This run uses the ASAP7 PDK with modified .lib files. The gates' delay, capacitance and power values were changed, so the results differ from those of the original ASAP7. The other PDK files (.lef, .gds, wire RC) are unchanged.

--- config.mk ---
export PLATFORM = asap7
export DESIGN_NAME = opb_spi_master
export DESIGN_NICKNAME = d
export VERILOG_FILES = /design/src/rtl/spi_master_pkg.sv /design/src/rtl/opb_spi_master_half_tick.sv /design/src/rtl/opb_spi_master.sv
export SDC_FILE = /design/constraint.sdc
export NUM_CORES = 1
export LEC_CHECK = 0
export BC_NLDM_LIB_FILES = /design/modified/asap7sc7p5t_AO_RVT_FF_nldm_211120.lib /design/modified/asap7sc7p5t_INVBUF_RVT_FF_nldm_220122.lib /design/modified/asap7sc7p5t_OA_RVT_FF_nldm_211120.lib /design/modified/asap7sc7p5t_SIMPLE_RVT_FF_nldm_211120.lib /design/modified/asap7sc7p5t_SEQ_RVT_FF_nldm_220123.lib
export BUFFER_PORTS_ARGS = -buffer_cell BUFx2_ASAP7_75t_R
export CORE_ASPECT_RATIO = 2
export CORE_MARGIN = 1.2
export CORE_UTILIZATION = 53
export CORNER = BC
export CTS_CLUSTER_DIAMETER = 30
export DETAILED_ROUTE_END_ITERATION = 10
export GPL_TIMING_DRIVEN = 1
export HOLD_SLACK_MARGIN = 2.0
export PLACE_DENSITY = 0.78
export SLEW_MARGIN = 30
export SYNTH_ARGS = -nofsm -noshare
export SYNTH_HDL_FRONTEND = slang
export SYNTH_HIERARCHICAL = 1
export SYNTH_MINIMUM_KEEP_SIZE = 0
export SYNTH_SLANG_ARGS = --single-unit
--- constraint.sdc ---
# times in ps, capacitances in fF
create_clock -name OPB_CLK -period 370 [get_ports OPB_CLK]
set_input_delay 55.5 -clock OPB_CLK [delete_from_list [all_inputs] [get_ports OPB_CLK]]
set_output_delay 55.5 -clock OPB_CLK [all_outputs]
set_load 2 [all_outputs]
--- src/rtl/spi_master_pkg.sv ---
// Shared definitions for the OPB SPI initiator: register offsets, field positions, FSM states.
package spi_master_pkg;

    localparam int LEN_W = 5;

    localparam logic [1:0] ADDR_CTRL   = 2'd0;
    localparam logic [1:0] ADDR_CLKDIV = 2'd1;
    localparam logic [1:0] ADDR_DATA   = 2'd2;
    localparam logic [1:0] ADDR_STATUS = 2'd3;

    localparam int CTRL_CS_SEL  = 0;
    localparam int CTRL_CS_HOLD = 1;
    localparam int CTRL_IRQ_EN  = 2;
    localparam int CTRL_LEN_LSB = 8;

    localparam int STAT_BUSY = 0;
    localparam int STAT_DONE = 1;
    localparam int STAT_WCOL = 2;

    typedef enum logic [2:0] {IDLE, SETUP, HIGH, LOW, HOLD} state_t;

endpackage

--- src/rtl/opb_spi_master_half_tick.sv ---
// Half-period timer: one-cycle tick after every D+1 enabled cycles, restarting whenever enable is low.
module spi_half_tick #(
    parameter int DIV_WIDTH = 16
) (
    input  logic                 OPB_CLK,
    input  logic                 OPB_RST,
    input  logic                 en,
    input  logic [DIV_WIDTH-1:0] div,
    output logic                 tick
);

    logic [DIV_WIDTH-1:0] cnt;

    assign tick = en && (cnt == div);

    // NOTE: sequential state uses non-blocking assignments so every flop samples pre-edge values.
    always_ff @(posedge OPB_CLK or posedge OPB_RST) begin
        if (OPB_RST)
            cnt <= '0;
        else if (!en || tick)
            cnt <= '0;
        else
            cnt <= cnt + DIV_WIDTH'(1);
    end

endmodule

--- src/rtl/opb_spi_master.sv ---
// OPB-mapped mode-0 SPI initiator for the two APP FPGA SPI buses (shared SCLK), up to 32 bits per transfer.
module opb_spi_master
    import spi_master_pkg::*;
#(
    parameter int DATA_WIDTH = 32,
    parameter int DIV_WIDTH  = 16
) (
    input  logic                  OPB_CLK,
    input  logic                  OPB_RST,
    input  logic [DATA_WIDTH-1:0] OPB_DI,
    output logic [DATA_WIDTH-1:0] OPB_DO,
    input  logic [31:0]           OPB_ADDR,
    input  logic                  SPI_RE,
    input  logic                  SPI_WE,
    output logic                  SPI_IRQ,
    output logic                  APP_FPGA_SPI_CLK,
    output logic                  APP_FPGA_SPI0_CS_N,
    output logic                  APP_FPGA_SPI1_CS_N,
    output logic                  APP_FPGA_SPI0_MOSI,
    output logic                  APP_FPGA_SPI1_MOSI,
    input  logic                  APP_FPGA_SPI0_MISO,
    input  logic                  APP_FPGA_SPI1_MISO
);

    state_t                state, state_nxt;
    logic [1:0]            reg_sel;
    logic                  wr, busy, start, tick, finish, miso, cs_act, mosi_bit;
    logic                  ctrl_sel, ctrl_hold, ctrl_irq, w_sel, w_hold;
    logic [LEN_W-1:0]      ctrl_len, bit_idx;
    logic [DIV_WIDTH-1:0]  clkdiv, w_div;
    logic [DATA_WIDTH-1:0] tx_sr, rx_sr, rd_data;
    logic                  last_bit, done, wcol, cs_held;
    logic                  unused_addr;

    assign reg_sel     = OPB_ADDR[3:2];
    assign unused_addr = ^{OPB_ADDR[31:4], OPB_ADDR[1:0]};
    // A simultaneous read wins; the write is dropped.
    assign wr     = SPI_WE && !SPI_RE;
    assign busy   = (state != IDLE);
    assign start  = wr && (reg_sel == ADDR_DATA) && !busy;
    assign finish = (state == HOLD) && tick;
    assign miso   = w_sel ? APP_FPGA_SPI1_MISO : APP_FPGA_SPI0_MISO;

    spi_half_tick #(.DIV_WIDTH(DIV_WIDTH)) u_half_tick (
        .OPB_CLK (OPB_CLK),
        .OPB_RST (OPB_RST),
        .en      (busy),
        .div     (w_div),
        .tick    (tick)
    );

    always_ff @(posedge OPB_CLK or posedge OPB_RST) begin
        if (OPB_RST) state <= IDLE;
        else         state <= state_nxt;
    end

    // NOTE: every always_comb output gets a default first so no path infers a latch.
    always_comb begin
        state_nxt = state;
        unique case (state)
            IDLE:    if (start) state_nxt = SETUP;
            SETUP:   if (tick)  state_nxt = HIGH;
            HIGH:    if (tick)  state_nxt = LOW;
            LOW:     if (tick)  state_nxt = last_bit ? HOLD : HIGH;
            HOLD:    if (tick)  state_nxt = IDLE;
            default: state_nxt = IDLE;
        endcase
    end

    always_comb begin
        rd_data = '0;
        unique case (reg_sel)
            ADDR_CTRL: begin
                rd_data[CTRL_CS_SEL]               = ctrl_sel;
                rd_data[CTRL_CS_HOLD]              = ctrl_hold;
                rd_data[CTRL_IRQ_EN]               = ctrl_irq;
                rd_data[CTRL_LEN_LSB +: LEN_W]     = ctrl_len;
            end
            ADDR_CLKDIV: rd_data[DIV_WIDTH-1:0] = clkdiv;
            ADDR_DATA:   rd_data = rx_sr;
            default: begin
                rd_data[STAT_BUSY] = busy;
                rd_data[STAT_DONE] = done;
                rd_data[STAT_WCOL] = wcol;
            end
        endcase
    end

    always_ff @(posedge OPB_CLK or posedge OPB_RST) begin
        if (OPB_RST) begin
            ctrl_sel <= 1'b0; ctrl_hold <= 1'b0; ctrl_irq <= 1'b0; ctrl_len <= '0;
            clkdiv   <= '0;   w_sel     <= 1'b0; w_hold   <= 1'b0; w_div    <= '0;
            tx_sr    <= '0;   rx_sr     <= '0;   bit_idx  <= '0;   last_bit <= 1'b0;
            done     <= 1'b0; wcol      <= 1'b0; cs_held  <= 1'b0; OPB_DO   <= '0;
        end else begin
            if (wr && reg_sel == ADDR_CTRL) begin
                ctrl_sel  <= OPB_DI[CTRL_CS_SEL];
                ctrl_hold <= OPB_DI[CTRL_CS_HOLD];
                ctrl_irq  <= OPB_DI[CTRL_IRQ_EN];
                ctrl_len  <= OPB_DI[CTRL_LEN_LSB +: LEN_W];
                if (!busy && !OPB_DI[CTRL_CS_HOLD]) cs_held <= 1'b0;
            end
            if (wr && reg_sel == ADDR_CLKDIV) clkdiv <= OPB_DI[DIV_WIDTH-1:0];
            if (wr && reg_sel == ADDR_STATUS && OPB_DI[STAT_WCOL]) wcol <= 1'b0;
            if (wr && reg_sel == ADDR_DATA && busy) wcol <= 1'b1;
            // The running transfer works only from the snapshot taken here.
            if (start) begin
                w_sel    <= ctrl_sel;
                w_hold   <= ctrl_hold;
                w_div    <= clkdiv;
                tx_sr    <= OPB_DI;
                rx_sr    <= '0;
                bit_idx  <= ctrl_len;
                last_bit <= 1'b0;
                done     <= 1'b0;
            end
            if (state == HIGH && tick) begin
                rx_sr <= {rx_sr[DATA_WIDTH-2:0], miso};
                if (bit_idx == '0) last_bit <= 1'b1;
                else               bit_idx  <= bit_idx - LEN_W'(1);
            end
            if (SPI_RE && reg_sel == ADDR_DATA) done <= 1'b0;
            if (finish) begin
                done    <= 1'b1;
                cs_held <= w_hold;
            end
            if (SPI_RE) OPB_DO <= rd_data;
        end
    end

    assign cs_act             = busy || cs_held;
    assign mosi_bit           = busy && tx_sr[bit_idx];
    assign APP_FPGA_SPI_CLK   = (state == HIGH);
    assign APP_FPGA_SPI0_CS_N = !(cs_act && !w_sel);
    assign APP_FPGA_SPI1_CS_N = !(cs_act && w_sel);
    assign APP_FPGA_SPI0_MOSI = mosi_bit && !w_sel;
    assign APP_FPGA_SPI1_MOSI = mosi_bit && w_sel;
    assign SPI_IRQ            = done && ctrl_irq;

endmodule

--- asap7_excerpts/config.mk ---
# Some lines of asap7/config.mk
# A value set with ?= is a default, which the design's own settings replace.
export DONT_USE_CELLS          = *x1p*_ASAP7* *xp*_ASAP7*
export DONT_USE_CELLS          += SDF* ICG*
export IO_PLACER_H             ?= M4
export IO_PLACER_V             ?= M5
export PLACE_DENSITY ?= 0.60
export MIN_ROUTING_LAYER       ?= M2
export MIN_CLK_ROUTING_LAYER   ?= M4
export MAX_ROUTING_LAYER       ?= M7
--- asap7_excerpts/tech.lef ---
# Some lines of asap7/lef/asap7_tech_1x_201209.lef
LAYER M1
  TYPE ROUTING ;
  DIRECTION VERTICAL ;
  PITCH 0.036 ;
  WIDTH 0.018 ;
END M1
LAYER M2
  TYPE ROUTING ;
  DIRECTION HORIZONTAL ;
  WIDTH 0.018 ;
  PITCH 0.045 0.036 ;
END M2
LAYER M3
  TYPE ROUTING ;
  DIRECTION VERTICAL ;
  PITCH 0.036 ;
  WIDTH 0.018 ;
END M3
LAYER M4
  TYPE ROUTING ;
  DIRECTION HORIZONTAL ;
  PITCH 0.048 ;
  WIDTH 0.024 ;
END M4
LAYER M5
  TYPE ROUTING ;
  DIRECTION VERTICAL ;
  PITCH 0.048 ;
  WIDTH 0.024 ;
END M5
LAYER M6
  TYPE ROUTING ;
  DIRECTION HORIZONTAL ;
  PITCH 0.064 ;
  WIDTH 0.032 ;
END M6
LAYER M7
  TYPE ROUTING ;
  DIRECTION VERTICAL ;
  PITCH 0.064 ;
  WIDTH 0.032 ;
  TYPE ROUTING ;
  DIRECTION VERTICAL ;
END M7
# Some lines of asap7/lef/asap7sc7p5t_28_R_1x_220121a.lef
SITE asap7sc7p5t
  CLASS CORE ;
  SIZE 0.054 BY 0.270 ;
END asap7sc7p5t
--- asap7_excerpts/setRC.tcl ---
# Some lines of asap7/setRC.tcl
# Resistance in kohm and capacitance in fF, per um of wire. Final timing uses extracted values instead.
set_layer_rc -layer M2 -resistance 4.62311E-02 -capacitance 1.84542E-01
set_layer_rc -layer M3 -resistance 3.63251E-02 -capacitance 1.53955E-01
set_layer_rc -layer M4 -resistance 2.03083E-02 -capacitance 1.89434E-01
set_layer_rc -layer M5 -resistance 1.93005E-02 -capacitance 1.71593E-01
set_layer_rc -layer M6 -resistance 1.18619E-02 -capacitance 1.76146E-01
set_layer_rc -layer M7 -resistance 1.25311E-02 -capacitance 1.47030E-01
set_wire_rc -signal -resistance 3.23151E-02 -capacitance 1.73323E-01
set_wire_rc -clock -resistance 5.13971E-02 -capacitance 1.44549E-01
--- asap7_excerpts/modified/cells.lib ---
/* modified .lib (not the original values) */
/* An excerpt, not the whole library; the values are the modified ones that the flow read. Cells:
   for some kinds of gate, the type with the most instances after synthesis of the first run. It
   also covers part of the worst setup path after synthesis of the first run. Some of that path's
   arcs have their delay table, with only the index points near the path's slews and loads. Of an
   arc's conditions, only those that set its delay on the path are kept. The other tables are
   samples, cut to their first index points. Units and nominal conditions, the same in each file,
   are given once. Other cells, attributes and tables are omitted. */
/* /design/modified/asap7sc7p5t_AO_RVT_FF_nldm_211120.lib (modified) */
library (asap7sc7p5t_AO_RVT_FF_nldm_211120) {
  delay_model : table_lookup;
  capacitive_load_unit (1,ff);
  leakage_power_unit : "1pW";
  time_unit : "1ps";
  voltage_unit : "1V";
  input_threshold_pct_fall : 50;
  input_threshold_pct_rise : 50;
  nom_voltage : 0.77;
  output_threshold_pct_fall : 50;
  output_threshold_pct_rise : 50;
  slew_lower_threshold_pct_fall : 10;
  slew_lower_threshold_pct_rise : 10;
  slew_upper_threshold_pct_fall : 90;
  slew_upper_threshold_pct_rise : 90;
  lu_table_template (delay_template_7x7_x1) {
    variable_1 : input_net_transition;
    variable_2 : total_output_net_capacitance;
  }
  cell (AO21x1_ASAP7_75t_R) {
    area : 0.08748;
    leakage_power () {
      value : 68.0725;
    }
    pin (Y) {
      direction : output;
      function : "(A1 * A2) + (B)";
      max_capacitance : 46.08;
      timing () {
        related_pin : "A1";
        timing_sense : positive_unate;
        timing_type : combinational;
        cell_rise (delay_template_7x7_x1) {
          index_1 ("5, 10");
          index_2 ("0.72, 1.44, 2.88");
          values ( \
            "18.8274, 22.3007, 28.5218", \
            "20.168, 23.6469, 29.8598" \
          );
        }
      }
    }
    pin (A1) {
      direction : input;
      capacitance : 0.595208;
    }
    pin (A2) {
      direction : input;
      capacitance : 0.608806;
    }
    pin (B) {
      direction : input;
      capacitance : 0.609084;
    }
  }
}
/* /design/modified/asap7sc7p5t_INVBUF_RVT_FF_nldm_220122.lib (modified) */
library (asap7sc7p5t_INVBUF_RVT_FF_nldm_211120) {
  lu_table_template (delay_template_7x7_x1) {
    variable_1 : input_net_transition;
    variable_2 : total_output_net_capacitance;
  }
  cell (BUFx2_ASAP7_75t_R) {
    area : 0.0729;
    leakage_power () {
      value : 58.2757;
    }
    pin (Y) {
      direction : output;
      function : "A";
      max_capacitance : 92.16;
      timing () {
        related_pin : "A";
        timing_sense : positive_unate;
        timing_type : combinational;
        cell_fall (delay_template_7x7_x1) {
          index_1 ("20, 40");
          index_2 ("5.76, 11.52, 23.04, 46.08");
          values ( \
            "23.4433, 30.134, 43.1962, 69.1852", \
            "28.306, 35.0846, 48.1635, 74.1312" \
          );
        }
      }
    }
    pin (A) {
      direction : input;
      capacitance : 0.605894;
    }
  }
  cell (INVx1_ASAP7_75t_R) {
    area : 0.04374;
    leakage_power () {
      value : 22.5052;
    }
    pin (Y) {
      direction : output;
      function : "!A";
      max_capacitance : 46.08;
      timing () {
        related_pin : "A";
        timing_sense : negative_unate;
        timing_type : combinational;
        cell_fall (delay_template_7x7_x1) {
          index_1 ("20, 40");
          index_2 ("2.88, 5.76");
          values ( \
            "11.9179, 17.6368", \
            "15.5163, 22.6174" \
          );
        }
      }
    }
    pin (A) {
      direction : input;
      capacitance : 0.64953;
    }
  }
}
/* /design/modified/asap7sc7p5t_OA_RVT_FF_nldm_211120.lib (modified) */
library (asap7sc7p5t_OA_RVT_FF_nldm_211120) {
  lu_table_template (delay_template_7x7_x1) {
    variable_1 : input_net_transition;
    variable_2 : total_output_net_capacitance;
  }
  power_lut_template (power_template_7x7_x1) {
    variable_1 : input_transition_time;
    variable_2 : total_output_net_capacitance;
  }
  cell (OA21x2_ASAP7_75t_R) {
    area : 0.10206;
    leakage_power () {
      value : 75.7715;
    }
    pin (Y) {
      direction : output;
      function : "(A1 * B) + (A2 * B)";
      max_capacitance : 92.16;
      internal_power () {
        related_pin : "B";
        when : "(!A1 * A2)";
        rise_power (power_template_7x7_x1) {
          index_1 ("5, 10");
          index_2 ("1.44, 2.88");
          values ( \
            "0.307329, 0.321551", \
            "0.298978, 0.312257" \
          );
        }
      }
    }
    pin (A1) {
      direction : input;
      capacitance : 0.69256;
    }
    pin (A2) {
      direction : input;
      capacitance : 0.726309;
    }
    pin (B) {
      direction : input;
      capacitance : 0.71268;
    }
  }
  cell (OAI22x1_ASAP7_75t_R) {
    area : 0.1458;
    pin (Y) {
      direction : output;
      function : "(!A1 * !A2) + (!B1 * !B2)";
      max_capacitance : 46.08;
      timing () {
        related_pin : "A2";
        timing_sense : negative_unate;
        timing_type : combinational;
        when : "(!A1 * B1 * !B2)";
        cell_rise (delay_template_7x7_x1) {
          index_1 ("20, 40, 80");
          index_2 ("0.72, 1.44");
          values ( \
            "16.5393, 20.3179", \
            "21.237, 26.1382", \
            "27.9987, 34.2392" \
          );
        }
      }
    }
    pin (A1) {
      direction : input;
      capacitance : 1.34136;
    }
    pin (A2) {
      direction : input;
      capacitance : 1.49541;
    }
    pin (B1) {
      direction : input;
      capacitance : 1.23692;
    }
    pin (B2) {
      direction : input;
      capacitance : 1.39917;
    }
  }
}
/* /design/modified/asap7sc7p5t_SIMPLE_RVT_FF_nldm_211120.lib (modified) */
library (asap7sc7p5t_SIMPLE_RVT_FF_nldm_250407) {
  lu_table_template (delay_template_7x7) {
    variable_1 : input_net_transition;
    variable_2 : total_output_net_capacitance;
  }
  power_lut_template (power_template_7x7) {
    variable_1 : input_transition_time;
    variable_2 : total_output_net_capacitance;
  }
  cell (AND2x2_ASAP7_75t_R) {
    area : 0.08748;
    cell_leakage_power : 55.7476;
    leakage_power () {
      value : 55.7476;
    }
    pin (Y) {
      direction : output;
      function : "(A * B)";
      max_capacitance : 92.16;
      timing () {
        related_pin : "A";
        timing_sense : positive_unate;
        timing_type : combinational;
        cell_rise (delay_template_7x7) {
          index_1 ("5, 10");
          index_2 ("1.44, 2.88");
          values ( \
            "18.4713, 21.6342", \
            "19.7043, 22.8641" \
          );
        }
      }
    }
    pin (A) {
      direction : input;
      capacitance : 0.480698;
    }
    pin (B) {
      direction : input;
      capacitance : 0.490459;
    }
  }
  cell (NAND2x1_ASAP7_75t_R) {
    area : 0.08748;
    cell_leakage_power : 37.2416;
    leakage_power () {
      value : 37.2416;
    }
    pin (Y) {
      direction : output;
      function : "(!A) + (!B)";
      max_capacitance : 46.08;
      timing () {
        related_pin : "A";
        timing_sense : negative_unate;
        timing_type : combinational;
        cell_rise (delay_template_7x7) {
          index_1 ("5, 10");
          index_2 ("0.72, 1.44");
          values ( \
            "7.59984, 9.56206", \
            "9.2061, 11.18" \
          );
        }
      }
      internal_power () {
        related_pin : "B";
        rise_power (power_template_7x7) {
          index_1 ("5, 10");
          index_2 ("0.72, 1.44, 2.88");
          values ( \
            "0.217553, 0.237856, 0.256433", \
            "0.198421, 0.216036, 0.236525" \
          );
        }
      }
    }
    pin (A) {
      direction : input;
      capacitance : 0.992662;
    }
    pin (B) {
      direction : input;
      capacitance : 0.994106;
    }
  }
  cell (NOR2x1_ASAP7_75t_R) {
    area : 0.08748;
    cell_leakage_power : 34.4047;
    leakage_power () {
      value : 34.4047;
    }
    pin (Y) {
      direction : output;
      function : "(!A * !B)";
      max_capacitance : 46.08;
    }
    pin (A) {
      direction : input;
      capacitance : 1.05676;
    }
    pin (B) {
      direction : input;
      capacitance : 1.07106;
    }
  }
  cell (NOR3x1_ASAP7_75t_R) {
    area : 0.16038;
    pin (Y) {
      direction : output;
      function : "(!A * !B * !C)";
      max_capacitance : 46.08;
      timing () {
        related_pin : "C";
        timing_sense : negative_unate;
        timing_type : combinational;
        cell_rise (delay_template_7x7) {
          index_1 ("20, 40, 80");
          index_2 ("1.44, 2.88");
          values ( \
            "14.5914, 18.9219", \
            "16.9799, 21.7895", \
            "19.8351, 25.5902" \
          );
        }
      }
    }
    pin (A) {
      direction : input;
      capacitance : 1.39217;
    }
    pin (B) {
      direction : input;
      capacitance : 1.3546;
    }
    pin (C) {
      direction : input;
      capacitance : 1.31648;
    }
  }
  cell (OR3x1_ASAP7_75t_R) {
    area : 0.08748;
    cell_leakage_power : 30.5788;
    leakage_power () {
      value : 30.5788;
    }
    pin (Y) {
      direction : output;
      function : "(A) + (B) + (C)";
      max_capacitance : 46.08;
    }
    pin (A) {
      direction : input;
      capacitance : 0.738675;
    }
    pin (B) {
      direction : input;
      capacitance : 0.692901;
    }
    pin (C) {
      direction : input;
      capacitance : 0.730283;
    }
  }
  cell (OR4x1_ASAP7_75t_R) {
    area : 0.10206;
    pin (Y) {
      direction : output;
      function : "(A) + (B) + (C) + (D)";
      max_capacitance : 46.08;
      timing () {
        related_pin : "B";
        timing_sense : positive_unate;
        timing_type : combinational;
        cell_fall (delay_template_7x7) {
          index_1 ("5, 10");
          index_2 ("0.72, 1.44");
          values ( \
            "35.6063, 39.9309", \
            "37.0287, 41.3419" \
          );
        }
      }
    }
    pin (A) {
      direction : input;
      capacitance : 0.742331;
    }
    pin (B) {
      direction : input;
      capacitance : 0.693419;
    }
    pin (C) {
      direction : input;
      capacitance : 0.691937;
    }
    pin (D) {
      direction : input;
      capacitance : 0.712401;
    }
  }
  cell (TIEHIx1_ASAP7_75t_R) {
    area : 0.04374;
    cell_leakage_power : 0.363235;
    leakage_power () {
      value : 0.363235;
    }
    pin (H) {
      direction : output;
      function : "1";
    }
  }
  cell (XNOR2x2_ASAP7_75t_R) {
    area : 0.16038;
    cell_leakage_power : 66.377;
    leakage_power () {
      value : 66.377;
    }
    pin (Y) {
      direction : output;
      function : "(A * B) + (!A * !B)";
      max_capacitance : 92.16;
      timing () {
        related_pin : "A";
        timing_sense : negative_unate;
        timing_type : combinational;
        when : "!B";
        cell_fall (delay_template_7x7) {
          index_1 ("40, 80, 160");
          index_2 ("1.44, 2.88");
          values ( \
            "28.9566, 31.3172", \
            "33.0513, 35.4068", \
            "38.4802, 40.8447" \
          );
        }
      }
    }
    pin (A) {
      direction : input;
      capacitance : 0.887437;
    }
    pin (B) {
      direction : input;
      capacitance : 0.831759;
    }
  }
}
/* /design/modified/asap7sc7p5t_SEQ_RVT_FF_nldm_220123.lib (modified) */
library (asap7sc7p5t_SEQ_RVT_FF_nldm_220123) {
  lu_table_template (delay_template_7x7) {
    variable_1 : input_net_transition;
    variable_2 : total_output_net_capacitance;
  }
  power_lut_template (passive_power_template_7x1) {
    variable_1 : input_transition_time;
  }
  cell (DFFASRHQNx1_ASAP7_75t_R) {
    area : 0.37908;
    leakage_power () {
      value : 125.843;
    }
    pin (QN) {
      direction : output;
      function : "IQN";
      max_capacitance : 46.08;
      timing () {
        related_pin : "CLK";
        timing_sense : non_unate;
        timing_type : rising_edge;
        cell_rise (delay_template_7x7) {
          index_1 ("5, 10, 20");
          index_2 ("2.88, 5.76");
          values ( \
            "71.3103, 86.2144", \
            "73.6634, 88.5645", \
            "77.8333, 92.739" \
          );
        }
      }
    }
    pin (CLK) {
      direction : input;
      capacitance : 0.578625;
      internal_power () {
        when : "(!D * !RESETN * !SETN * !QN)";
        rise_power (passive_power_template_7x1) {
          index_1 ("5, 10");
          values ( \
            "0.45492, 0.448338" \
          );
        }
      }
    }
    pin (D) {
      direction : input;
      capacitance : 0.716943;
    }
    pin (RESETN) {
      direction : input;
      capacitance : 0.923345;
    }
    pin (SETN) {
      direction : input;
      capacitance : 1.33913;
    }
    ff (IQN,IQNN) {
      clear : "!SETN";
      clocked_on : "CLK";
      next_state : "!D";
      preset : "!RESETN";
    }
  }
}
# results with the modified .lib
**Word-level counts from Yosys, hierarchy flattened**

Cells that the tools add are included.

- Logic and storage cells: 104
- Input bits: 70
- Flip-flop bits (word level): 166
- Output and inout port bits: 38

- Equal/unequal tests: 13
- Muxes and demuxes: 32
- Add/sub/neg operators: 2
- Reduce and logical (&&, ||, !) cells: 38
- $lt $le $gt $ge: 1

Operators with widths:

| operator | count |
|---|---|
| $mux 32 | 2 |
| $mux 16 | 2 |
| $logic_and 1x1->1 | 19 |
| $mux 3 | 6 |
| $add 16x1->16 const B | 1 |
| $eq 16x16->1 | 1 |
| $mux 5 | 3 |
| $pmux 3 s5 | 1 |
| $pmux 5 s3 | 1 |
| $mux 1 | 13 |
| $pmux 5 s2 | 1 |
| $pmux 3 s3 | 1 |
| $ne 2x2->1 const B | 4 |
| $reduce_bool 2->1 | 4 |
| $eq 3x2->1 const B | 2 |
| $logic_not 1->1 | 6 |
| $lt 5x6->1 const B | 1 |
| $pmux 3 s2 | 1 |
| $reduce_bool 3->1 | 2 |
| $bmux 1 s5 | 1 |
| $logic_not 5->1 | 1 |
| $reduce_and 5->1 | 1 |
| $sub 5x1->5 const B | 1 |
| $eq 2x2->1 const B | 2 |
| other kinds (8) | 9 |

**Longest topological paths before layout**

Gate-level depths: netlist of the first run.

- Depth in word-level cells: 7
- Depth in mapped cells: 11
- Mapped depth without buffers: 10

**By module**

Netlist of the first run, hierarchy kept.

Modules (own cells, without submodules):

| module | cells an instance | times used | area each (um2) |
|---|---|---|---|
| opb_spi_master | 622 | 1 | 101.593 |
| spi_half_tick | 103 | 1 | 15.921 |

**Least setup slack after synthesis of the first run**

OpenSTA, ideal clock, no wires.

- Kind: flip-flop to flip-flop
- Start: reg u_half_tick.cnt[0]
- End: reg rx_sr[16]
- Data required time: 341.6 ps
- Setup time: 28.4 ps
- Stages on the path, launching flop included: 10
- Path buffers: 2
- Data arrival time: 364.6 ps
- Period minus slack after synthesis: 393.1 ps
- Slack: -23.1 ps
- Cells stage by stage: DFFASRHQNx1 XNOR2x2 OR4x1 OR5x1 NOR3x1 INVx1 OR4x1 BUFx3 BUFx2 OAI22x1

- Longest elaborated chain between the ends: 4

Ends and longest elaborated chain:

| element | RTL line | text |
|---|---|---|
| start, declared | opb_spi_master_half_tick.sv:12 | `logic [DIV_WIDTH-1:0] cnt;` |
| start signal, assigned | opb_spi_master_half_tick.sv:23 | `cnt <= cnt + DIV_WIDTH'(1);` |
| $eq 16x16->1 (*) | opb_spi_master_half_tick.sv:14 | `assign tick = en && (cnt == div);` |
| $logic_and 1x1->1 (*) | opb_spi_master_half_tick.sv:14 |  |
| net tick | opb_spi_master.sv:27 | `logic wr, busy, start, tick, finish, miso, cs_act, mosi_bit;` |
| $logic_and 1x1->1 (*) | opb_spi_master.sv:117 | `if (state == HIGH && tick) begin` |
| $mux 32 / $reduce_bool 2->1 (equally long branches) | - |  |
| end signal, assigned | opb_spi_master.sv:118 | `rx_sr <= {rx_sr[DATA_WIDTH-2:0], miso};` |
| end, declared | opb_spi_master.sv:31 | `logic [DATA_WIDTH-1:0] tx_sr, rx_sr, rd_data;` |

The timed path passes the listed nets; every way through them passes the cells marked *.
A chain may end at the register's enable or synchronous reset.

**Worst setup path in the final report of the first run**

- Start: reg bit_idx[0]
- End: out APP_FPGA_SPI1_MOSI

- Longest elaborated chain between the ends: 4

Ends and longest elaborated chain:

| element | RTL line | text |
|---|---|---|
| start, declared | opb_spi_master.sv:29 | `logic [LEN_W-1:0] ctrl_len, bit_idx;` |
| start signal, assigned | opb_spi_master.sv:113 | `bit_idx <= ctrl_len;` |
| start signal, assigned | opb_spi_master.sv:120 | `else bit_idx <= bit_idx - LEN_W'(1);` |
| $bmux 1 s5 | opb_spi_master.sv:132 | `assign mosi_bit = busy && tx_sr[bit_idx];` |
| $mux 1 (not written as such) | opb_spi_master.sv:132 |  |
| $logic_and 1x1->1 | opb_spi_master.sv:132 |  |
| $logic_and 1x1->1 | opb_spi_master.sv:137 | `assign APP_FPGA_SPI1_MOSI = mosi_bit && w_sel;` |
| end, declared | opb_spi_master.sv:20 | `output logic APP_FPGA_SPI1_MOSI,` |

No other way between the ends. The select of a mux whose other input is x is not followed.

**The excerpt's cells in the synthesized netlist of the first run**

Instances and area:

| cell | count | total area (um2) |
|---|---|---|
| DFFASRHQNx1 | 166 | 62.927 |
| NAND2x1 | 85 | 7.436 |
| OA21x2 | 79 | 8.063 |
| INVx1 | 79 | 3.455 |
| OAI22x1 | 51 | 7.436 |
| BUFx2 | 35 | 2.552 |
| AO21x1 | 27 | 2.362 |
| AND2x2 | 25 | 2.187 |
| OR3x1 | 18 | 1.575 |
| XNOR2x2 | 12 | 1.925 |
| OR4x1 | 11 | 1.123 |
| NOR2x1 | 7 | 0.612 |
| TIEHIx1 | 2 | 0.087 |
| NOR3x1 | 1 | 0.160 |
| other types (26) | 127 | 15.615 |
| all cells | 725 | 117.515 |

**Worst setup path after synthesis of the first run, arc by arc**

OpenSTA, ideal clock, no wires.

- Kind: flip-flop to flip-flop
- Clock arrival at the launching flip-flop: 0.0 ps

Arc by arc:

| cell | pins | edges | slew at the input (ps) | load capacitance (fF) | cell delay (ps) | arrival at the output (ps) |
|---|---|---|---|---|---|---|
| DFFASRHQNx1 | CLK -> QN | rise -> rise | 0.0 | 4.83 | 79.1 | 79.1 |
| XNOR2x2 | A -> Y | rise -> fall | 59.4 | 1.39 | 30.9 | 109.9 |
| OR4x1 | B -> Y | fall -> fall | 8.7 | 0.63 | 36.2 | 146.1 |
| OR5x1 | E -> Y | fall -> fall | 14.2 | 1.32 | 53.4 | 199.4 |
| NOR3x1 | C -> Y | fall -> rise | 22.0 | 2.73 | 18.7 | 218.2 |
| INVx1 | A -> Y | rise -> fall | 25.0 | 3.07 | 13.2 | 231.4 |
| OR4x1 | D -> Y | fall -> fall | 16.8 | 2.59 | 50.9 | 282.3 |
| BUFx3 | A -> Y | fall -> fall | 29.9 | 11.06 | 27.2 | 309.5 |
| BUFx2 | A -> Y | fall -> fall | 21.0 | 14.94 | 34.3 | 343.8 |
| OAI22x1 | A2 -> Y | fall -> rise | 38.4 | 0.72 | 20.9 | 364.6 |

- Data arrival time: 364.6 ps
- Data required time: 341.6 ps
- Slack: -23.1 ps

# results with the modified .lib
==> out/results.ini, run 1 <==
[run_status]
status = complete, but fails checks
violations = negative setup slack

[logic_synthesis]
netlist_area_um2 = 117.5
yosysSeqAreaShare_pct = 53.55
postSynthCellCount = 725
avgSynthCellArea_um2 = 0.1621
yosys_register_bits = 166
yosysWarnings = 33
ys_types = 40

[timing]
skew_ps = 5.403
post-route-min-period_ps = 397.9
setup_viol = 20
fmax_mhz = 2513
rsz0062_at_grt = yes
worstMarginPinSlew_ps = 109.8
period_share_pct = 107.5
slew_headroom_pct = 65.68
fin_ws_ps = -27.88
tns_ps = -82.06
hold_viol_final = 0
final_max_slew_viol_count = 0

[drt]
viasPerCell = 6.688
post_drt_wl_per_cell_um = 2.054
wl_mm = 2.391
drt_iter0_markers = 166
ant_nets = 0
drcViolationCount = 0
vias = 7785
firstDrtPassIters = 4

[clock_tree]
cts_buffers = 17
cts_tree = built
root_buffer = BUFx4
cts.sinks = 166
cts.reportedPaths.clkPinSlew_ps = 14
htreeDepth = 4
clk_latency_ps = 65
ctsLongestPathBuffers = 2

[critical_path]
critPathRequiredTime_ps = 315
cp-start-kind = register
crit_path_max_incr_delay_ps = 62
cpMaxStageDelayCell = DFFASRHQNx1
crit_fanout = 25
critPathBufInv = 2
critPathKind = register to output port
arrival_ps = 342
path_delay_family = compound AO/OA/AOI/OAI gates
reg2reg_slack_ps = -4
crit_chain = BUFx8 -> AND2x2 -> AO21x1 -> OA221x2 -> AOI221x1 -> OA211x2 -> BUFx3
crit_path_end_kind = output port

[place]
dp_cells = 1113
port_buffers = 77
place_congestion = 0.5468
dp.final_hpwl_mm = 1.770

[grt]
gr-total-overflow = 0
grt_max_degree = 77
grt_use_total_pct = 9.772
grt_first_pass_wirelength_mm = 3.766
grt_pass1_vias = 7233

[die]
pin_count = 108
core_area_um2 = 217.8
initial_core_util_pct = 53.96
fp-row-count = 77
die_h_um = 23.46
die_w_um = 12.93
dieArea_um2 = 303.3

[cells_and_area]
layout-drive-gt1-share_pct = 35.25
fin_cells = 1164
postLayoutCoreUtil_pct = 66.98
syn2layout_area_growth_pct = 24.14
nets = 1068
diodes = 0

[power]
power_switching_mw = 0.7377
seq_power_share_pct = 43.4
leakagePower_nw = 44.52
max-vdd-ir-drop_v = 0.007478
p_clk_share_pct = 29.6
swShare_pct = 28.98
powerDensity_nw_per_um2 = 17450
internal-power_mw = 1.808
pwr-share-comb_pct = 27.0

[worst_hold_path]
hp-class = input port to register

[run]
cap_violations = 0

-- worst paths after layout --
kind	startpoint	endpoint	depth (start not counted)
worst max-delay path	bit_idx[0]	APP_FPGA_SPI1_MOSI	7
worst min-delay path	OPB_DI[27]	tx_sr[27]	2
worst max register to register	u_half_tick/cnt[0]	rx_sr[28]	12
worst min register to register	OPB_DO[13]	OPB_DO[13]	1
max in group asynchronous	OPB_RST	rx_sr[31]	6
min in group asynchronous	OPB_RST	state[0]	4
-- cells by family (layout without fill, tap and decap cells) --
| logic type | count (synthesis) | in the layout | synth area share (%) |
|---|---|---|---|
| buf+inv | 124 | 245 | 5.943 |
| xor+xnor | 16 | 16 | 2.184 |
| compound gates | 223 | 223 | 22.93 |
| simple gates | 194 | 194 | 15.32 |
| other cells | 2 | 166 | 0.07444 |
| flops | 166 | 166 | 53.55 |
-- worst register-to-register path: stages (launching register included) --
cell         delay [ps]
DFFASRHQNx1          61
BUFx3                19
XNOR2x2              26
OR4x1                38
OR5x1                50
NOR3x1               18
INVx2                 7
OR4x2                46
BUFx6f               20
NAND2x2              22
BUFx3                19
BUFx6f               17
OAI22x1              15
-- routing by layer --
metal / vias up / GRT usage, % / wire length [µm]
M7: - / 0 / 0
M6: 0 / 0 / 2
M5: 3 / 2.284 / 44
M4: 52 / 2.799 / 173
M3: 437 / 23.60 / 1439
M2: 4415 / 18.23 / 731
M1: 2878 / - / -
-- state kept, by name, indices dropped and copies added, names as in the netlist --
register and cells:
OPB_DO 32, rx_sr 32, tx_sr 32, clkdiv 16
u_half_tick/cnt 16, w_div 16, bit_idx 5, ctrl_len 5
state 3, cs_held 1, ctrl_hold 1, ctrl_irq 1
ctrl_sel 1, done 1, last_bit 1, w_hold 1
w_sel 1, wcol 1
-- stage by stage --
| step | setup slack, ps | cell area (µm²) | hold slack, ps | total power [mW] |
|---|---|---|---|---|
| finish | -27.88 | 145.9 | 5.891 | 2.545 |
| floorplan | 0.1303 | 124.8 | 48.35 | 1.673 |
| global route | -37.38 | 145.9 | 2.004 | 2.604 |
| detailed placement | 2.181 | 135.2 | 61.14 | 1.791 |
| CTS | -27.81 | 143.3 | 4.055 | 2.535 |
| global placement | 6.446 | 135.2 | 60.72 | 1.783 |
-- area by class of cell --
cell class	count	area, µm²
Fill cell	1038	71.91
Sequential cell	166	62.93
Multi-Input combinational cell	433	47.63
Timing Repair Buffer	134	12.19
Tie cell	166	7.261
Clock buffer	22	5.190
Tap cell	154	4.491
Inverter	80	3.601
Clock inverter	9	2.595
-- synthesized netlist by cell type (all sizes together) --
master	number	area, µm²
AO21	27	2.362
AND4	8	0.9331
AOI211	1	0.1750
OR5	8	0.9331
XNOR2	12	1.925
AOI21	13	1.516
XOR2	4	0.6415
OA222	4	0.6998
AO22	2	0.2770
INV	80	3.528
AND3	17	1.720
TIEHI	2	0.08748
OR2	11	0.9623
OAI22	51	7.436
BUF	44	3.455
DFFASRHQN	166	62.93
AO221	2	0.2916
NAND2	86	7.582
NOR2	7	0.6124
OAI21	12	1.400
AO211	2	0.4666
AO32	3	0.3499
OA221	4	0.9331
OA211	19	2.216
OR4	12	1.239
AND2	25	2.187
OR3	19	1.677
AOI221	2	0.4082
NOR3	1	0.1604
OA21	79	8.063
AO222	2	0.3499
-- what timing repair did --
| item | in CTS | in global routing |
|---|---|---|
| hold buffers | 1 | 5 |
| cloned | 0 | 2 |
| gates resized for setup | 4 | 18 |
| hold endpoints to repair | 9 | 12 |
| endpoints found under the setup margin | 3 | 39 |
| pin swaps | 4 | 33 |
| setup buffers | 1 | 11 |
-- power groups by stage --
stage | registers, mW | logic, mW | clock network [mW]
3_5_place_dp | 1.12 | 0.668 | 0
4_1_cts | 1.11 | 0.673 | 0.756
5_1_grt | 1.11 | 0.714 | 0.779
2_1_floorplan | 1.12 | 0.553 | 0
6_report | 1.10 | 0.688 | 0.753
3_3_place_gp | 1.12 | 0.662 | 0
-- layout by cell type, fill, tap and decap left out, drive strengths merged --
master,synthesis,layout
AOI211,1,1
OAI22,51,51
BUF,44,156
NOR2,7,7
TIEHI,2,166
OR2,11,11
AO222,2,2
AO32,3,3
AOI221,2,2
OR3,19,19
OA222,4,4
AO21,27,27
DFFASRHQN,166,166
NAND2,86,86
OAI21,12,12
AOI21,13,13
INV,80,82
AND2,25,25
OA221,4,4
AND4,8,8
OR4,12,12
OR5,8,8
AO221,2,2
XNOR2,12,12
OA21,79,79
NOR3,1,1
AO22,2,2
XOR2,4,4
OA211,19,19
AND3,17,17
AO211,2,2
CKINVDC,0,7
No activity file was read; power rests on OpenSTA's default activity.
==> inputs of run 2 (changes only) <==
--- a/config.mk
+++ b/config.mk
@@ -9,13 +9,13 @@
 export BUFFER_PORTS_ARGS = -buffer_cell BUFx2_ASAP7_75t_R
 export CORE_ASPECT_RATIO = 2
 export CORE_MARGIN = 1.2
-export CORE_UTILIZATION = 53
+export CORE_UTILIZATION = 60
 export CORNER = BC
 export CTS_CLUSTER_DIAMETER = 30
 export DETAILED_ROUTE_END_ITERATION = 10
 export GPL_TIMING_DRIVEN = 1
 export HOLD_SLACK_MARGIN = 2.0
-export PLACE_DENSITY = 0.78
+export PLACE_DENSITY = 0.83
 export SLEW_MARGIN = 30
 export SYNTH_ARGS = -nofsm -noshare
 export SYNTH_HDL_FRONTEND = slang
==> constraint.sdc (replaced) <==
# times in ps, capacitances in fF
create_clock -name OPB_CLK -period 470 [get_ports OPB_CLK]
set_input_delay 70.5 -clock OPB_CLK [delete_from_list [all_inputs] [get_ports OPB_CLK]]
set_output_delay 70.5 -clock OPB_CLK [all_outputs]
set_load 2 [all_outputs]
# results with the modified .lib
==> run 2 against run 1 <==
Net effect: the run now ends clean; register-to-register slack gained 44 ps; critical path depth down 2; sequential share of layout area up 1.8 points; non-clock buffer count down 40; via count decreased by 1.4%; count of clock-buffer cells in the layout fell by 1; utilization is 6.2 points higher; total power is 25% lower; final area decreased by 4.1%; clock power down 30%; worst hold slack improved by 2.2 ps.
==> out/results.ini, run 2 (same netlist as run 1, synthesis figures left out) <==
[timing]
tns_ps = 0
worstMarginPinSlew_ps = 165.8
skew_ps = 4.224
hold_viol_final = 0
slew_headroom_pct = 48.19
fmax_mhz = 2296
rsz0062_at_grt = no
holdWs_ps = 8.105
final_max_slew_viol_count = 0
fin_ws_ps = 34.42
setup_viol = 0
post-route-min-period_ps = 435.6
period_share_pct = 92.68

[drt]
wl_mm = 2.325
ant_nets = 0
firstDrtPassIters = 4
drt_iter0_markers = 154
post_drt_wl_per_cell_um = 2.085
dr_wl_m3_mm = 1.347
drcViolationCount = 0
vias = 7676
drt-m2-wl_um = 695
viasPerCell = 6.884
wl_m4_um = 189

[critical_path]
crit_fanout = 9
arrival_ps = 365
r2r_cells = 8
reg2reg_slack_ps = 41
critPathRequiredTime_ps = 400
cp-start-kind = register
crit-reg2reg-launch = u_half_tick/cnt[9]
r2r-end = rx_sr[11]
crit_start = bit_idx[1]
critPathKind = register to output port
crit_path_end_kind = output port

[power]
powerDensity_nw_per_um2 = 13730
leakagePower_nw = 39.27
max-vdd-ir-drop_v = 0.004945

[grt]
grt_max_degree = 87
grt_pass1_vias = 7215
grt_first_pass_wirelength_mm = 3.662
grt_use_total_pct = 10.61
gr-total-overflow = 0

[run_status]
status = complete, no violations

[clock_tree]
cts_resized = 0
ctsLongestPathBuffers = 2
cts_tree = built
clk_latency_ps = 62
cts.sinks = 166
cts.reportedPaths.clkPinSlew_ps = 15
htreeDepth = 4
cts_buffers = 17
cts_setup_buffers = 0
root_buffer = BUFx4

[place]
dp.final_hpwl_mm = 1.727
port_buffers = 77
dpl_worst_slack_ps = 51.40
place_congestion = 0.5578

[cells_and_area]
postLayoutCoreUtil_pct = 73.22
reg_top3 = OPB_DO x32, rx_sr x32, tx_sr x32
final_cell_mix = DFFASRHQNx1, TIEHIx1, NAND2x1, OA21x2, BUFx2
syn2layout_area_growth_pct = 19.04
diodes = 0
nets = 1028
layout-drive-gt1-share_pct = 32.23

[worst_hold_path]
hp-class = input port to async pin

[die]
fp-row-count = 72
die_h_um = 22.19
die_w_um = 12.30
dieArea_um2 = 272.8
pin_count = 108
initial_core_util_pct = 61.51
core_area_um2 = 191.1

[run]
cap_violations = 0

[run 2: changes by cell type in the layout (fill, tap and decap cells not counted), sizes merged]
cell	previous run	this run
INV	82	86
CKINVDC	7	5
BUF	156	115
[run 2: final cells by class]
class                           instances  area, µm²
Inverter                               80      3.558
Fill cell                             902      51.16
Tie cell                              166      7.261
Clock inverter                         11      2.187
Multi-Input combinational cell        433      47.55
Clock buffer                           21      4.432
Timing Repair Buffer                   94      7.786
Tap cell                              144      4.199
Sequential cell                       166      62.93
[run 2: per-stage QoR]
step / instances / total power [mW] / cell area [µm²]
after CTS: 1112 / 1.920 / 139.2
after detailed placement: 1080 / 1.401 / 132.6
after global routing: 1115 / 1.961 / 139.9
final: 1115 / 1.920 / 139.9
after global placement: 1080 / 1.394 / 132.6
after floorplan: 889 / 1.317 / 124.7
[run 2: power by group]
part           leakage, nW  total, mW  internal [mW]  switching, mW
registers             12.5      0.875          0.785         0.0901
logic                 23.3      0.519          0.283          0.236
clock network         3.47      0.526          0.285          0.241
[run 2: routing by layer]
layer  share of wire (%)  GRT usage [%]  vias up
M2                    30          19.47     4355
M1                     -              -     2799
M3                    58          25.25      460
M5                   3.9          3.568        2
M6                 0.043              0        0
M7                     0              0        -
M4                   8.1          2.846       60
[run 2: worst max-delay path by stage]
| stage | to | slack, ps | cells past startpoint |
|---|---|---|---|
| 4_1_cts | APP_FPGA_SPI0_MOSI | 35 | 5 |
| 5_1_grt | APP_FPGA_SPI0_MOSI | 25 | 7 |
| 3_3_place_gp | bit_idx[1] | 54 | 9 |
| 3_5_place_dp | bit_idx[1] | 51 | 9 |
| 2_1_floorplan | rx_sr[16] | 77 | 9 |
| 6_report | APP_FPGA_SPI0_MOSI | 34 | 5 |
[run 2: worst max-delay path, stage by stage (launching register included)]
cell	delay, ps
DFFASRHQNx1	106
OA211x2	81
AO211x2	31
AOI221x1	24
OA211x2	42
BUFx2	16
[run 2: timing repair]
item,in CTS,in global routing
hold buffers,0,1
hold endpoints to repair,0,3
setup endpoints to repair,0,0
==> inputs of run 3 (changes only) <==
==> constraint.sdc (replaced) <==
# times in ps, capacitances in fF
create_clock -name OPB_CLK -period 470 [get_ports OPB_CLK]
set_input_delay 70.5 -clock OPB_CLK [delete_from_list [all_inputs] [get_ports OPB_CLK]]
set_output_delay 70.5 -clock OPB_CLK [all_outputs]
set_load 10 [all_outputs]
# results with the modified .lib
==> run 3 against run 2 <==
Net effect: combinational power increased by 12%; critical path type unchanged; sequential power down 0.5%; count of clock-buffer cells in the layout stayed put; worst hold slack better by 0.69 ps; highest routed layer is now M5; sequential share of layout area decreased by 0.075 points; clock power about the same; final cell count is the same; fmax fell by 3.3%.
==> out/results.ini, run 3 (same netlist as run 1, synthesis figures left out) <==
[run_status]
status = complete, no violations

[timing]
worstMarginPinSlew_ps = 164.0
setup_viol = 0
fin_ws_ps = 19.36
period_share_pct = 95.88
rsz0062_at_grt = no
final_max_slew_viol_count = 0
tns_ps = 0
skew_ps = 5.637
post-route-min-period_ps = 450.6
fmax_mhz = 2219
hold_viol_final = 0
slew_headroom_pct = 48.76

[critical_path]
crit-reg2reg-launch = u_half_tick/cnt[9]
arrival_ps = 380
cp-start-kind = register
critPathRequiredTime_ps = 400
crit_fanout = 25
crit_path_end_kind = output port
reg2reg_slack_ps = 35
critPathKind = register to output port
r2r_cells = 8
r2r-end = rx_sr[11]

[power]
pwr-share-comb_pct = 29.4
internal-power_mw = 1.354
swShare_pct = 31.49
powerDensity_nw_per_um2 = 14110
max-vdd-ir-drop_v = 0.005744
leakagePower_nw = 39.30
seq_power_share_pct = 44.1
power_switching_mw = 0.6226
p_clk_share_pct = 26.6

[place]
port_buffers = 77
dpl_worst_slack_ps = 53.74
dp_cells = 1081
dp.final_hpwl_mm = 1.698
place_congestion = 0.5560

[drt]
drcViolationCount = 0
post_drt_wl_per_cell_um = 2.074
vias = 7635
viasPerCell = 6.848
firstDrtPassIters = 5
wl_mm = 2.313
drt_iter0_markers = 177
ant_nets = 0

[grt]
grt_max_degree = 87
grt_pass1_vias = 7013
grt_use_total_pct = 10.64
gr-total-overflow = 0
grt_first_pass_wirelength_mm = 3.658

[cells_and_area]
nets = 1029
syn2layout_area_growth_pct = 19.24
postLayoutCoreUtil_pct = 73.34
final_cell_mix = DFFASRHQNx1, TIEHIx1, NAND2x1, OA21x2, BUFx2
fin_cells = 1115
diodes = 0
reg_top3 = OPB_DO x32, rx_sr x32, tx_sr x32
layout-drive-gt1-share_pct = 32.23

[clock_tree]
cts_setup_buffers = 0
cts_resized = 0
root_buffer = BUFx4
cts_buffers = 17
cts.reportedPaths.clkPinSlew_ps = 13
cts_tree = built
clk_latency_ps = 65
cts.sinks = 166
htreeDepth = 4
cts_hold_buf = 0
ctsLongestPathBuffers = 2

[die]
initial_core_util_pct = 61.51
fp-row-count = 72
die_h_um = 22.19
core_area_um2 = 191.1
die_w_um = 12.30
pin_count = 108
dieArea_um2 = 272.8

[worst_hold_path]
hp-class = input port to async pin

[run]
cap_violations = 0

## run 3: cell type report
class / count / area (µm²)
clock inverter: 10 / 2.333
multi-input combinational: 433 / 47.55
tap: 144 / 4.199
clock buffer: 21 / 4.432
tie: 166 / 7.261
sequential: 166 / 62.93
fill: 914 / 50.93
timing repair buffer: 95 / 7.873
inverter: 80 / 3.558
## run 3: through the flow
step,cell area [µm²],hold WS [ps],total power [mW]
floorplan,124.7,59.14,1.374
global placement,132.6,60.74,1.452
detailed placement,132.6,61.23,1.458
CTS,139.4,14.10,1.976
global route,140.1,6.801,2.018
finish,140.1,8.792,1.977
## run 3: worst max path at each step
stage / from / end / depth (start not counted)
CTS: bit_idx[0] / APP_FPGA_SPI0_MOSI / 7
detailed placement: u_half_tick/cnt[9] / bit_idx[1] / 9
global route: bit_idx[0] / APP_FPGA_SPI0_MOSI / 7
finish: bit_idx[0] / APP_FPGA_SPI0_MOSI / 7
global placement: u_half_tick/cnt[9] / bit_idx[1] / 9
floorplan: u_half_tick/cnt[0] / rx_sr[16] / 9
## run 3: power groups by stage
stage	registers (mW)	clock network, mW	logic (mW)
5_1_grt	0.877	0.543	0.599
4_1_cts	0.871	0.528	0.576
3_3_place_gp	0.884	0	0.568
2_1_floorplan	0.882	0	0.491
6_report	0.871	0.525	0.581
3_5_place_dp	0.885	0	0.573
## run 3: layer usage
| layer | routed length (µm) | vias up | track usage, % |
|---|---|---|---|
| M2 | 682 | 4338 | 19.87 |
| M4 | 196 | 47 | 3.257 |
| M5 | 74 | 0 | 3.227 |
| M1 | - | 2800 | - |
| M3 | 1359 | 450 | 25.01 |
| M7 | 0 | - | 0 |
| M6 | 0 | 0 | 0 |
## run 3: worst max-delay path, cell delays in order, from the launching register on
cell         delay [ps]
DFFASRHQNx1          61
BUFx3                31
INVx1                32
OA211x2              44
AO211x2              31
AOI221x1             32
OA211x2              52
BUFx2                27
